==> config.mk <==
export PLATFORM = asap7
export DESIGN_NAME = uart_tx_mmio
export DESIGN_NICKNAME = d
export VERILOG_FILES = /design/src/rtl/uart_tx_mmio.sv
export SDC_FILE = /design/constraint.sdc
export NUM_CORES = 1
export LEC_CHECK = 0
export ABC_AREA = 1
export BUFFER_PORTS_ARGS = -buffer_cell BUFx2_ASAP7_75t_R
export CAP_MARGIN = 25
export CORE_MARGIN = 1.2
export CORE_UTILIZATION = 54
export CORNER = BC
export DETAILED_ROUTE_END_ITERATION = 16
export PLACE_DENSITY = 0.81
export REMOVE_ABC_BUFFERS = 1
export SYNTH_ARGS = -nofsm -noshare
export SYNTH_HDL_FRONTEND = slang
export SYNTH_SLANG_ARGS = --single-unit
==> constraint.sdc <==
# times in ps, capacitances in fF
create_clock -name clk -period 380 [get_ports clk]
set_input_delay 76 -clock clk [delete_from_list [all_inputs] [get_ports clk]]
set_output_delay 76 -clock clk [all_outputs]
set_load 5 [all_outputs]
==> src/rtl/uart_tx_mmio.sv <==
// rtl/uart_tx_mmio.sv - memory-mapped 8N1 UART transmitter with TX FIFO and CPU clock stall
module uart_tx_mmio #(
    parameter int          CLKS_PER_BIT = 104,
    parameter logic [31:0] BASE_ADDR    = 32'h0000_2000,
    parameter int          FIFO_DEPTH   = 8
) (
    input  logic        clk,
    input  logic        rst_n,
    input  logic [31:0] addr,
    input  logic [31:0] write_data,
    input  logic        memwrite,
    input  logic        memread,
    input  logic [3:0]  sign_mask,
    output logic [31:0] read_data,
    output logic        clk_stall,
    output logic        tx,
    output logic        irq_empty
);

    localparam int PTR_W  = $clog2(FIFO_DEPTH);
    localparam int CNT_W  = PTR_W + 1;
    localparam int BAUD_W = $clog2(CLKS_PER_BIT + 1);
    localparam logic [BAUD_W-1:0] BAUD_LOAD = BAUD_W'(CLKS_PER_BIT - 1);

    typedef enum logic [1:0] {S_IDLE, S_START, S_DATA, S_STOP} state_t;

    logic [1:0]        rst_sync_q;
    logic              rst_int_n;
    state_t            state_q, state_d;
    logic [BAUD_W-1:0] baud_q, baud_d;
    logic [2:0]        bit_q, bit_d;
    logic [7:0]        shift_q, shift_d;
    logic [PTR_W-1:0]  wr_ptr_q, wr_ptr_d, rd_ptr_q, rd_ptr_d;
    logic [CNT_W-1:0]  count_q, count_d;
    logic              full_q, full_d, empty_q, empty_d;
    logic              tx_q, tx_d, irq_q, irq_d;
    logic [7:0]        fifo_q [FIFO_DEPTH];
    logic              sel, wr_txdata, push, pop;
    logic [31:0]       count_ext;
    logic [3:0]        count_sat;
    logic              unused_sig;

    assign sel       = (addr[31:3] == BASE_ADDR[31:3]);
    assign wr_txdata = sel & memwrite & ~addr[2];
    assign push      = wr_txdata & ~full_q;
    assign clk_stall = wr_txdata & full_q;
    assign tx        = tx_q;
    assign irq_empty = irq_q;
    assign rst_int_n = rst_sync_q[1];
    assign unused_sig = ^{sign_mask, write_data[31:8], addr[1:0]};

    // Reset synchroniser: asserts immediately, releases two clocks after rst_n rises
    always_ff @(posedge clk or negedge rst_n) begin
        if (!rst_n) rst_sync_q <= 2'b00;
        else        rst_sync_q <= {rst_sync_q[0], 1'b1};
    end

    // STATUS register readback; count field saturates so deeper FIFOs still fit 4 bits
    always_comb begin
        count_ext = 32'(count_q);
        count_sat = (count_ext > 32'd15) ? 4'hF : count_ext[3:0];
        read_data = 32'h0;
        if (sel && memread && addr[2])
            read_data = {24'h0, count_sat, 1'b0, empty_q, full_q, (state_q != S_IDLE)};
    end

    // Serialiser FSM and FIFO bookkeeping; the STOP bit chains straight into the next START
    always_comb begin
        state_d  = state_q;
        baud_d   = baud_q;
        bit_d    = bit_q;
        shift_d  = shift_q;
        pop      = 1'b0;
        case (state_q)
            S_IDLE: begin
                if (!empty_q) begin
                    pop     = 1'b1;
                    shift_d = fifo_q[rd_ptr_q];
                    baud_d  = BAUD_LOAD;
                    state_d = S_START;
                end
            end
            S_START: begin
                if (baud_q == '0) begin
                    baud_d  = BAUD_LOAD;
                    bit_d   = 3'd0;
                    state_d = S_DATA;
                end else begin
                    baud_d = baud_q - 1'b1;
                end
            end
            S_DATA: begin
                if (baud_q == '0) begin
                    baud_d  = BAUD_LOAD;
                    shift_d = {1'b0, shift_q[7:1]};
                    if (bit_q == 3'd7) state_d = S_STOP;
                    else               bit_d   = bit_q + 3'd1;
                end else begin
                    baud_d = baud_q - 1'b1;
                end
            end
            default: begin
                if (baud_q == '0) begin
                    if (!empty_q) begin
                        pop     = 1'b1;
                        shift_d = fifo_q[rd_ptr_q];
                        baud_d  = BAUD_LOAD;
                        state_d = S_START;
                    end else begin
                        state_d = S_IDLE;
                    end
                end else begin
                    baud_d = baud_q - 1'b1;
                end
            end
        endcase

        wr_ptr_d = push ? wr_ptr_q + PTR_W'(1) : wr_ptr_q;
        rd_ptr_d = pop  ? rd_ptr_q + PTR_W'(1) : rd_ptr_q;
        count_d  = count_q;
        if (push && !pop)      count_d = count_q + CNT_W'(1);
        else if (pop && !push) count_d = count_q - CNT_W'(1);
        full_d   = (count_d == CNT_W'(FIFO_DEPTH));
        empty_d  = (count_d == '0);
        irq_d    = empty_d & (state_d == S_IDLE);

        case (state_q)
            S_START: tx_d = 1'b0;
            S_DATA:  tx_d = shift_q[0];
            default: tx_d = 1'b1;
        endcase
    end

    // FIFO storage needs no reset; occupancy is tracked by the pointers
    always_ff @(posedge clk) begin
        if (push) fifo_q[wr_ptr_q] <= write_data[7:0];
    end

    // Registered state, all cleared by the synchronised reset
    always_ff @(posedge clk or negedge rst_int_n) begin
        if (!rst_int_n) begin
            state_q  <= S_IDLE;
            baud_q   <= '0;
            bit_q    <= 3'd0;
            shift_q  <= 8'h00;
            wr_ptr_q <= '0;
            rd_ptr_q <= '0;
            count_q  <= '0;
            full_q   <= 1'b0;
            empty_q  <= 1'b1;
            tx_q     <= 1'b1;
            irq_q    <= 1'b1;
        end else begin
            state_q  <= state_d;
            baud_q   <= baud_d;
            bit_q    <= bit_d;
            shift_q  <= shift_d;
            wr_ptr_q <= wr_ptr_d;
            rd_ptr_q <= rd_ptr_d;
            count_q  <= count_d;
            full_q   <= full_d;
            empty_q  <= empty_d;
            tx_q     <= tx_d;
            irq_q    <= irq_d;
        end
    end

endmodule

# Word level (Yosys, flattened, before mapping)
# Memories as Yosys holds them, arrays and structs flattened.
# Index checks and enable logic that the tools add are counted.
# classes
add_sub_neg	6
n_eq_ne	8
mux	28
bitwise	8
n_reduce_logical	16
# ops
operator	n
$mux W8	4
$eq A29 B11 Y1 const B	1
$pmux W8 S3	1
$mux W7	3
$pmux W7 S2	1
$mux W2	5
$add A3 B1 Y3 const B	3
$mux W3	3
$mux W4	2
$logic_not A7 Y1	1
$sub A7 B1 Y7 const B	1
$ne A2 B2 Y1 const B	3
$pmux W2 S3	1
$pmux W3 S2	1
$reduce_bool A2 Y1	3
$and A1 B1 Y1	5
$mux W1	5
$add A4 B1 Y4 const B	1
$eq A4 B4 Y1 const B	1
$logic_and A1 B1 Y1	4
$logic_not A2 Y1	2
$logic_not A4 Y1	1
$pmux W1 S2	2
$reduce_and A4 Y1	1
other kinds (8)	11
# word_totals
reg_bits	36
ram_bits	64
inputBits	72
output_inout_bits	35
memories	1
# memory_table
name	depth	width	rd	rd_clocked_by_memory_dff	wr	line	text
fifo_q	8	8	1	0	1	37	logic [7:0] fifo_q [FIFO_DEPTH];

# Depth between registers and ports, before layout
# Gate-level depths: netlist (run 1).
# depth
ltp_word	10
depth_mapped	12
mapped_depth_nobuf	12

# Worst setup path before layout (run 1)
# No wires, ideal clock.
# synth_timing
kind	input-to-output
startpoint	in addr[21]
endpoint	out read_data[0]
arrival_time_ps	185.8
t_required_ps	304.0
path_slack_ps	118.2
path_stages	6
n_path_buf	1
cell_sequence	OR3x1 > NOR2x1 > NAND2x1 > OR4x1 > BUFx2 > NOR2x1
# synth_between
elab_chain_cells	4
# synth_rtl
item	line	text
start, declared	9	input logic [31:0] addr,
$eq A29 B11 Y1	43	assign sel = (addr[31:3] == BASE_ADDR[31:3]);
$logic_and A1 B1 Y1 (2 in series)	63	if (sel && memread && addr[2])
$mux W8	63	
end, declared	14	output logic [31:0] read_data,
# No other way between the ends.

# Final worst setup path (run 1)
# layout_timing
startpoint	in addr[24]
endpoint	out read_data[4]
# Same word-level chain as after synthesis.

==> flow_metrics.py, run 1 <==
metrics = {
    "timing": {
        "fin_tns_setup_ps": 0,
        "max_slew_margin_pct": 41.0,
        "finClkSkew_ps": 3.93,
        "max_freq_mhz": 3410,
        "final-max-slew-violation-count": 0,
        "worst_pin_slew_ps": 189,
        "unrepaired_setup_endpoints_after_global_routing": "no",
        "report.final.setup_viol": 0,
        "timing.final.crit_share_pct": 77.1,
        "timing.final.hold_violations": 0,
        "period_needed_ps": 293,
    },
    "clock_network": {
        "cts.clk_slew.worst_paths_ps": 23,
        "postCtsResizedCells": 0,
        "cts_tree": "done",
        "cts-root-buf": "BUFx4_ASAP7_75t_R",
        "worstSkewPairLatency_ps": 50,
        "tritoncts.num_buffers": 9,
        "htree_num_levels": 3,
        "cts_buffer_depth": 2,
        "clock_sink_count": 100,
        "cts_post_setup_buffers_inserted": 0,
        "cts.hold.buffers_added": 0,
    },
    "min_path": {
        "hold_path_class": "in -> async",
    },
    "synthesis": {
        "yosysWarnings": 1,
        "post_synth.cell_area_avg_um2": 0.128,
        "synth.area.top_cells": "DFFHQNx1_ASAP7_75t_R, DFFASRHQNx1_ASAP7_75t_R, AO21x1_ASAP7_75t_R",
        "ys_seq_area_share_pct": 39.9,
        "top_cell_type_by_total_area_after_synthesis": "DFFHQNx1_ASAP7_75t_R",
        "synth.cell_area_um2": 81.1,
        "synth.distinct_cells": 37,
        "synth_top_area_share_pct": 23.0,
        "netlist_instances": 631,
        "synth_seq_cells": 100,
    },
    "final_layout": {
        "commonest_non_fill_non_tap_cells_in_the_layout": "AO21x1_ASAP7_75t_R, NOR2x1_ASAP7_75t_R, DFFHQNx1_ASAP7_75t_R",
        "fillerInstances": 781,
        "antenna-diode-count": 0,
        "nets": 772,
        "area_growth_pct": 8.76,
        "final_standard_cell_count_with_taps_included_and_fillers_excluded": 793,
        "drive_gt1_share_pct": 16.5,
        "final_common_cell": "AO21x1_ASAP7_75t_R",
    },
    "critical_path": {
        "worst_ep_required_time_ps": 304,
        "worstPathMaxFanout": 7,
        "end_kind": "output pin",
        "crit_arrival_ps": 217,
        "worst_setup_path_start_kind": "input pin",
        "ff2ff_path_depth": 8,
        "crit_cells": 7,
        "crit_buf_inv": 2,
        "timing_worst_setup_path_type": "in -> out",
        "critical-path-top-delay-family": "simple AND/OR/NAND/NOR gates",
        "critical-path-max-stage-delay_ps": 48,
        "crit_path_cell_trace": "BUFx2 -> OR3x1 -> NOR2x1 -> NAND2x1 -> OR4x1 -> NOR2x1 -> BUFx2",
        "critical_path.slowest_cell": "OR4x1_ASAP7_75t_R",
    },
    "placed_design": {
        "numPortBuffers": 51,
        "dp_hpwl_um": 1010,
        "numPlacedInstances": 776,
        "gp_congestion": 0.565,
    },
    "run_status": {
        "run_status": "completed",
    },
    "power": {
        "maximum_ir_drop_on_the_vdd_rail_v": 0.00290,
        "leakage_uw": 0.0523,
        "power_density_nw_per_um2": 7080,
    },
    "floorplanning": {
        "ios": 107,
        "die_width_um": 14.7,
        "core_um2": 145,
        "start_util_pct": 55.9,
        "area_enclosed_by_the_die_boundary_um2": 215,
        "floorplan.die.height_um": 14.7,
        "number_of_placement_rows": 44,
    },
    "flow_run": {
        "cap_violations": 0,
    },
    "detailed_routing": {
        "detail-route-antenna-nets": 0,
        "drt-vias-per-instance": 6.71,
        "vias": 5322,
        "drt-wirelength-per-cell_um": 1.82,
        "post_route_drc_violation_count": 0,
        "route.final.wire_length_um": 1450,
        "drt_pass1_iterations": 3,
        "initialDrtViolationCount": 127,
    },
    "global_routing": {
        "largest_net_degree_at_the_start_of_global_routing": 35,
        "global_route.overflow_total": 0,
        "grt_first_pass_wirelength_um": 2320,
        "first_global_vias": 5114,
        "track_usage_pct": 8.36,
    },
}
[metal layers]
metal | vias to the layer above | share of wire (%) | global-route usage (%) | wire length [um]
M1 | 2113 | - | - | -
M2 | 2854 | 36 | 17.9 | 517
M3 | 290 | 50 | 17.5 | 723
M4 | 65 | 8.8 | 2.19 | 127
M5 | 0 | 5.3 | 3.02 | 77
M6 | 0 | 0 | 0 | 0
M7 | - | 0 | 0 | 0
[cell type report]
cell class,count,area [um^2],share of cell area [%]
multi-input combinational,426,42.0,47.6
sequential,100,32.3,36.6
timing repair buffer,54,4.16,4.71
tie,62,2.71,3.08
tap,88,2.57,2.91
inverter,47,2.10,2.38
clock inverter,6,1.30,1.47
clock buffer,10,1.04,1.17
[synth_stat cells]
master and instances:
NOR2x2_ASAP7_75t_R 6, OR2x2_ASAP7_75t_R 1, DFFASRHQNx1_ASAP7_75t_R 36, DFFHQNx1_ASAP7_75t_R 64, OA21x2_ASAP7_75t_R 2, OR3x1_ASAP7_75t_R 2, AND4x1_ASAP7_75t_R 2, NOR3x2_ASAP7_75t_R 3
BUFx4f_ASAP7_75t_R 4, AOI22x1_ASAP7_75t_R 1, AO22x1_ASAP7_75t_R 1, XOR2x2_ASAP7_75t_R 10, OAI21x1_ASAP7_75t_R 10, AO32x1_ASAP7_75t_R 1, BUFx2_ASAP7_75t_R 42, NAND3x1_ASAP7_75t_R 6
OAI22x1_ASAP7_75t_R 7, NOR2x1_ASAP7_75t_R 122, TIEHIx1_ASAP7_75t_R 1, NAND2x1_ASAP7_75t_R 49, AO21x2_ASAP7_75t_R 10, OR4x1_ASAP7_75t_R 1, NAND2x2_ASAP7_75t_R 4, NAND3x2_ASAP7_75t_R 2
AO21x1_ASAP7_75t_R 143, AO221x1_ASAP7_75t_R 3, INVx3_ASAP7_75t_R 1, AND5x1_ASAP7_75t_R 1, AOI21x1_ASAP7_75t_R 14, BUFx6f_ASAP7_75t_R 3, INVx2_ASAP7_75t_R 1, AND2x2_ASAP7_75t_R 6
INVx1_ASAP7_75t_R 45, NOR3x1_ASAP7_75t_R 4, BUFx3_ASAP7_75t_R 7, TIELOx1_ASAP7_75t_R 1, AND3x1_ASAP7_75t_R 15
[per-stage QoR]
step	hold slack [ps]	util [%]	total power [uW]	instance area, um^2	setup slack [ps]
final	13.7	60.8	625	88.2	86.9
after CTS	13.0	60.6	626	87.9	86.7
after global placement	31.6	59.0	408	85.6	77.9
after detailed placement	31.9	59.0	409	85.6	75.2
after floorplan	30.8	-	390	79.1	83.9
after global routing	10.6	60.8	641	88.2	82.0
[flip-flops by register name, indices dropped and copies added (netlist names)]
signal / count
bit_q: 3
full_q: 1
count_q: 4
fifo_q: 64
rd_ptr_q: 3
wr_ptr_q: 3
empty_q: 1
shift_q: 8
irq_empty: 1
state_q: 2
baud_q: 7
tx: 1
rst_sync_q: 2
[power breakdown]
part	internal (uW)	leakage, uW	switching [uW]
Combinational	12.3	0.0389	32.7
Clock	78.5	0.00131	150
Sequential	351	0.0121	0.115
Total	442	0.0523	183
[kinds of logic after synthesis]
logic type / synth area share (%)
buf+inv: 8.24
flops: 39.9
xor+xnor: 1.98
simple gates: 27.1
other cells: 0.108
compound gates: 22.7
[final timing paths]
| kind | start | slack [ps] | endpoint |
|---|---|---|---|
| min in group clk | rst_sync_q[0] | 32 | rst_sync_q[1] |
| max reg2reg | rd_ptr_q[0] | 92 | shift_q[6] |
| min | rst_n | 14 | rst_sync_q[1] |
| max in group asynchronous | rst_sync_q[1] | 266 | state_q[1] |
| min reg2reg | rst_sync_q[0] | 32 | rst_sync_q[1] |
| max | addr[24] | 87 | read_data[4] |
No activity file was read; power rests on OpenSTA's default activity.
==> run 2, diff against run 1 <==
--- a/config.mk
+++ b/config.mk
@@ -5,11 +5,11 @@
 export SDC_FILE = /design/constraint.sdc
 export NUM_CORES = 1
 export LEC_CHECK = 0
-export ABC_AREA = 1
+export ABC_AREA = 0
 export BUFFER_PORTS_ARGS = -buffer_cell BUFx2_ASAP7_75t_R
 export CAP_MARGIN = 25
 export CORE_MARGIN = 1.2
-export CORE_UTILIZATION = 54
+export CORE_UTILIZATION = 51
 export CORNER = BC
 export DETAILED_ROUTE_END_ITERATION = 16
 export PLACE_DENSITY = 0.81
==> constraint.sdc (replaced) <==
# times in ps, capacitances in fF
create_clock -name clk -period 250 [get_ports clk]
set_input_delay 50 -clock clk [delete_from_list [all_inputs] [get_ports clk]]
set_output_delay 50 -clock clk [all_outputs]
set_load 5 [all_outputs]
==> run 2 against run 1 <==
Sequential share of layout area up 1.9 points. Combinational power is 6.2% higher. Global-route usage is 0.38 points lower. Area after synthesis is 7.3% lower. Die area down 1.5%. Cell count fell by 6.8%. Critical path depth unchanged. Cell area down 4.9%. Critical endpoint is now read_data[6]. Critical path type unchanged. Synthesized cell count is 13% lower. Worst hold slack lost 1.8 ps.
==> flow_metrics.py, run 2 <==
metrics = {
    "floorplanning": {
        "die_width_um": 14.5,
        "ios": 107,
        "floorplan.die.height_um": 14.5,
        "core_um2": 144,
        "area_enclosed_by_the_die_boundary_um2": 211,
        "start_util_pct": 52.3,
        "number_of_placement_rows": 44,
    },
    "final_layout": {
        "fillerInstances": 713,
        "nets": 718,
        "max_ffs_per_register": 64,
        "area_growth_pct": 11.5,
        "commonest_non_fill_non_tap_cells_in_the_layout": "OA21x2_ASAP7_75t_R, NAND2x1_ASAP7_75t_R, DFFHQNx1_ASAP7_75t_R",
        "drive_gt1_share_pct": 38.2,
        "final_common_cell": "OA21x2_ASAP7_75t_R",
        "reg_top3": "fifo_q x64, shift_q x8, baud_q x7",
        "antenna-diode-count": 0,
        "registers.top_by_ff_count": "fifo_q",
        "post-route-util_pct": 58.4,
        "final_standard_cell_count_with_taps_included_and_fillers_excluded": 739,
    },
    "timing": {
        "unrepaired_setup_endpoints_after_global_routing": "no",
        "report.final.setup_viol": 0,
        "timing.final.crit_share_pct": 98.3,
        "max_slew_margin_pct": 60.0,
        "finClkSkew_ps": 3.75,
        "max_freq_mhz": 4070,
        "timing.final.hold_violations": 0,
        "worst_pin_slew_ps": 128,
        "fin_tns_setup_ps": 0,
        "final.hold.worst_slack_ps": 11.9,
        "period_needed_ps": 246,
        "final-max-slew-violation-count": 0,
    },
    "clock_network": {
        "cts_buffer_depth": 2,
        "tritoncts.num_buffers": 9,
        "cts-root-buf": "BUFx4_ASAP7_75t_R",
        "worstSkewPairLatency_ps": 50,
        "clock_sink_count": 100,
        "cts_tree": "done",
        "cts.clk_slew.worst_paths_ps": 21,
        "htree_num_levels": 3,
    },
    "flow_run": {
        "cap_violations": 0,
    },
    "synthesis": {
        "yosys.area_share.xor_xnor_pct": 2.35,
        "compound_cell_area_share_of_the_yosys_netlist_pct": 22.8,
        "synth.cell_area_um2": 75.2,
        "post_synth.cell_area_avg_um2": 0.137,
        "synth.cells.most_frequent": "OA21x2_ASAP7_75t_R, NAND2x1_ASAP7_75t_R, DFFHQNx1_ASAP7_75t_R",
        "yosysWarnings": 1,
        "leading_cell_type_by_number_of_instances_after_synthesis": "OA21x2_ASAP7_75t_R",
        "synth.distinct_cells": 33,
        "synth_seq_cells": 100,
        "synth_top_area_share_pct": 24.8,
        "synthFlopType": "DFFHQNx1_ASAP7_75t_R",
        "fraction_of_registers_with_async_set_reset_pct": 36.0,
        "netlist_instances": 548,
        "synth_comb_area_leader": "compound AO/OA/AOI/OAI gates",
        "synth.area.top_cells": "DFFHQNx1_ASAP7_75t_R, DFFASRHQNx1_ASAP7_75t_R, OA21x2_ASAP7_75t_R",
        "yosys.area_share.adder_pct": 0,
        "top_cell_type_by_total_area_after_synthesis": "DFFHQNx1_ASAP7_75t_R",
        "ys_seq_area_share_pct": 43.0,
        "share_of_synthesized_cell_area_in_and_or_nand_and_nor_gates_pct": 21.8,
    },
    "global_routing": {
        "largest_net_degree_at_the_start_of_global_routing": 34,
        "track_usage_pct": 7.98,
        "global_route.usage.m2_pct": 17.2,
        "gr-usage-m3_pct": 16.7,
        "first_global_vias": 4770,
        "grt_first_pass_wirelength_um": 2210,
        "grt-busiest-layer": "M2",
        "global_route.overflow_total": 0,
        "use_m4_pct": 2.77,
    },
    "min_path": {
        "hold_path_class": "in -> async",
    },
    "critical_path": {
        "worstPathMaxFanout": 5,
        "crit_path_cell_trace": "BUFx2 -> OR4x1 -> OR4x1 -> OR4x1 -> BUFx6f -> NOR2x1 -> BUFx3",
        "worst_ep_required_time_ps": 200,
        "crit_arrival_ps": 196,
        "cpMostUsedCell": "OR4x1_ASAP7_75t_R",
        "worst_setup_path_start_kind": "input pin",
        "critical_path.slowest_cell": "OR4x1_ASAP7_75t_R",
        "end_kind": "output pin",
        "timing_worst_setup_path_type": "in -> out",
        "critical-path-max-stage-delay_ps": 32,
    },
    "detailed_routing": {
        "drt_pass1_iterations": 4,
        "detail-route-antenna-nets": 0,
        "vias": 5064,
        "initialDrtViolationCount": 148,
        "post_route_drc_violation_count": 0,
        "drt-wirelength-per-cell_um": 1.84,
        "route.final.wire_length_um": 1360,
        "drt-vias-per-instance": 6.85,
    },
    "power": {
        "power_density_nw_per_um2": 12200,
        "power.switching_uw": 242,
        "p_int_uw": 784,
        "leakage_uw": 0.0588,
        "pwr-share-seq_pct": 52.1,
        "power_uw": 1030,
        "share_clk_of_total_power_pct": 43.2,
        "maximum_ir_drop_on_the_vdd_rail_v": 0.00402,
        "combPwrFrac_pct": 4.7,
        "power.switching_fraction_pct": 23.6,
    },
    "placed_design": {
        "numPlacedInstances": 722,
        "gp_congestion": 0.571,
        "dp_hpwl_um": 953,
        "numPortBuffers": 51,
    },
    "run_status": {
        "run_status": "completed",
    },
}
## run 2: cell types whose count changed in the layout (fill, tap and decap cells not counted), moves of 16 or more
cell,delta
INVx1_ASAP7_75t_R,-18
NAND2x1_ASAP7_75t_R,+19
OA21x2_ASAP7_75t_R,+69
OA211x2_ASAP7_75t_R,+16
AND2x2_ASAP7_75t_R,+29
AO21x1_ASAP7_75t_R,-81
NOR2x1_ASAP7_75t_R,-98
BUFx3_ASAP7_75t_R,+23
## run 2: cell families (layout without fill, tap and decap cells)
kind of cell | after synthesis | after routing
buffers and inverters | 84 | 127
DFF | 100 | 100
other | 2 | 62
AOI/OAI and AO/OA | 170 | 170
xor gates and xnor gates | 11 | 11
and+or+nand+nor | 181 | 181
## run 2: layout make-up
type | count | area, um^2 | share of cell area, %
well taps | 88 | 2.57 | 3.06
repair buffers | 84 | 7.44 | 8.87
inverters | 27 | 1.18 | 1.41
multi-input cells | 362 | 35.3 | 42.1
tie cells | 62 | 2.71 | 3.23
clock inverters | 2 | 0.204 | 0.243
flip-flops and latches | 100 | 32.3 | 38.5
clock buffers | 14 | 2.17 | 2.59
## run 2: critical path: cells and delay by family
kind / cells / cell delay, ps
AND/OR/NAND/NOR: 4 / 98
buffers and inverters: 3 / 46
## run 2: stage by stage
| stage | setup slack [ps] | instance area [um^2] |
|---|---|---|
| finish | 4.37 | 83.8 |
| global route | 1.49 | 83.8 |
| CTS | 4.77 | 83.8 |
| detailed placement | -36.3 | 81.3 |
| global placement | -33.9 | 81.3 |
| floorplan | -56.7 | 71.5 |
## run 2: final timing paths
check | to | cells after the start | slack [ps] | start
min in group clk | fifo_q[6][7] | 2 | 21 | write_data[7]
min | rst_sync_q[1] | 3 | 12 | rst_n
max reg2reg | full_q | 7 | 15 | baud_q[3]
min reg2reg | rst_sync_q[1] | 1 | 32 | rst_sync_q[0]
max in group asynchronous | shift_q[6] | 2 | 121 | rst_sync_q[1]
max | read_data[6] | 7 | 4 | addr[17]
## run 2: per-layer routing
metal | routed length, um | part of all wire [%]
M2 | 494 | 36
M3 | 676 | 50
M4 | 146 | 11
M5 | 42 | 3.1
M6 | 0 | 0
M7 | 0 | 0
## run 2: repair_timing
item                                    4_1_cts  5_1_grt
gates resized for setup                       7        0
setup buffers                                 0        0
hold endpoints to repair                      2        0
endpoints found under the setup margin        7        0
hold buffers                                  2        0
## run 2: power by group through the flow
stage | clock (uW) | sequential (uW) | combinational [uW]
after floorplan | 0 | 557 | 24.6
after global placement | 0 | 557 | 46.1
after detailed placement | 0 | 557 | 46.6
after CTS | 448 | 535 | 47.3
after global routing | 464 | 535 | 50.6
final | 444 | 535 | 47.9
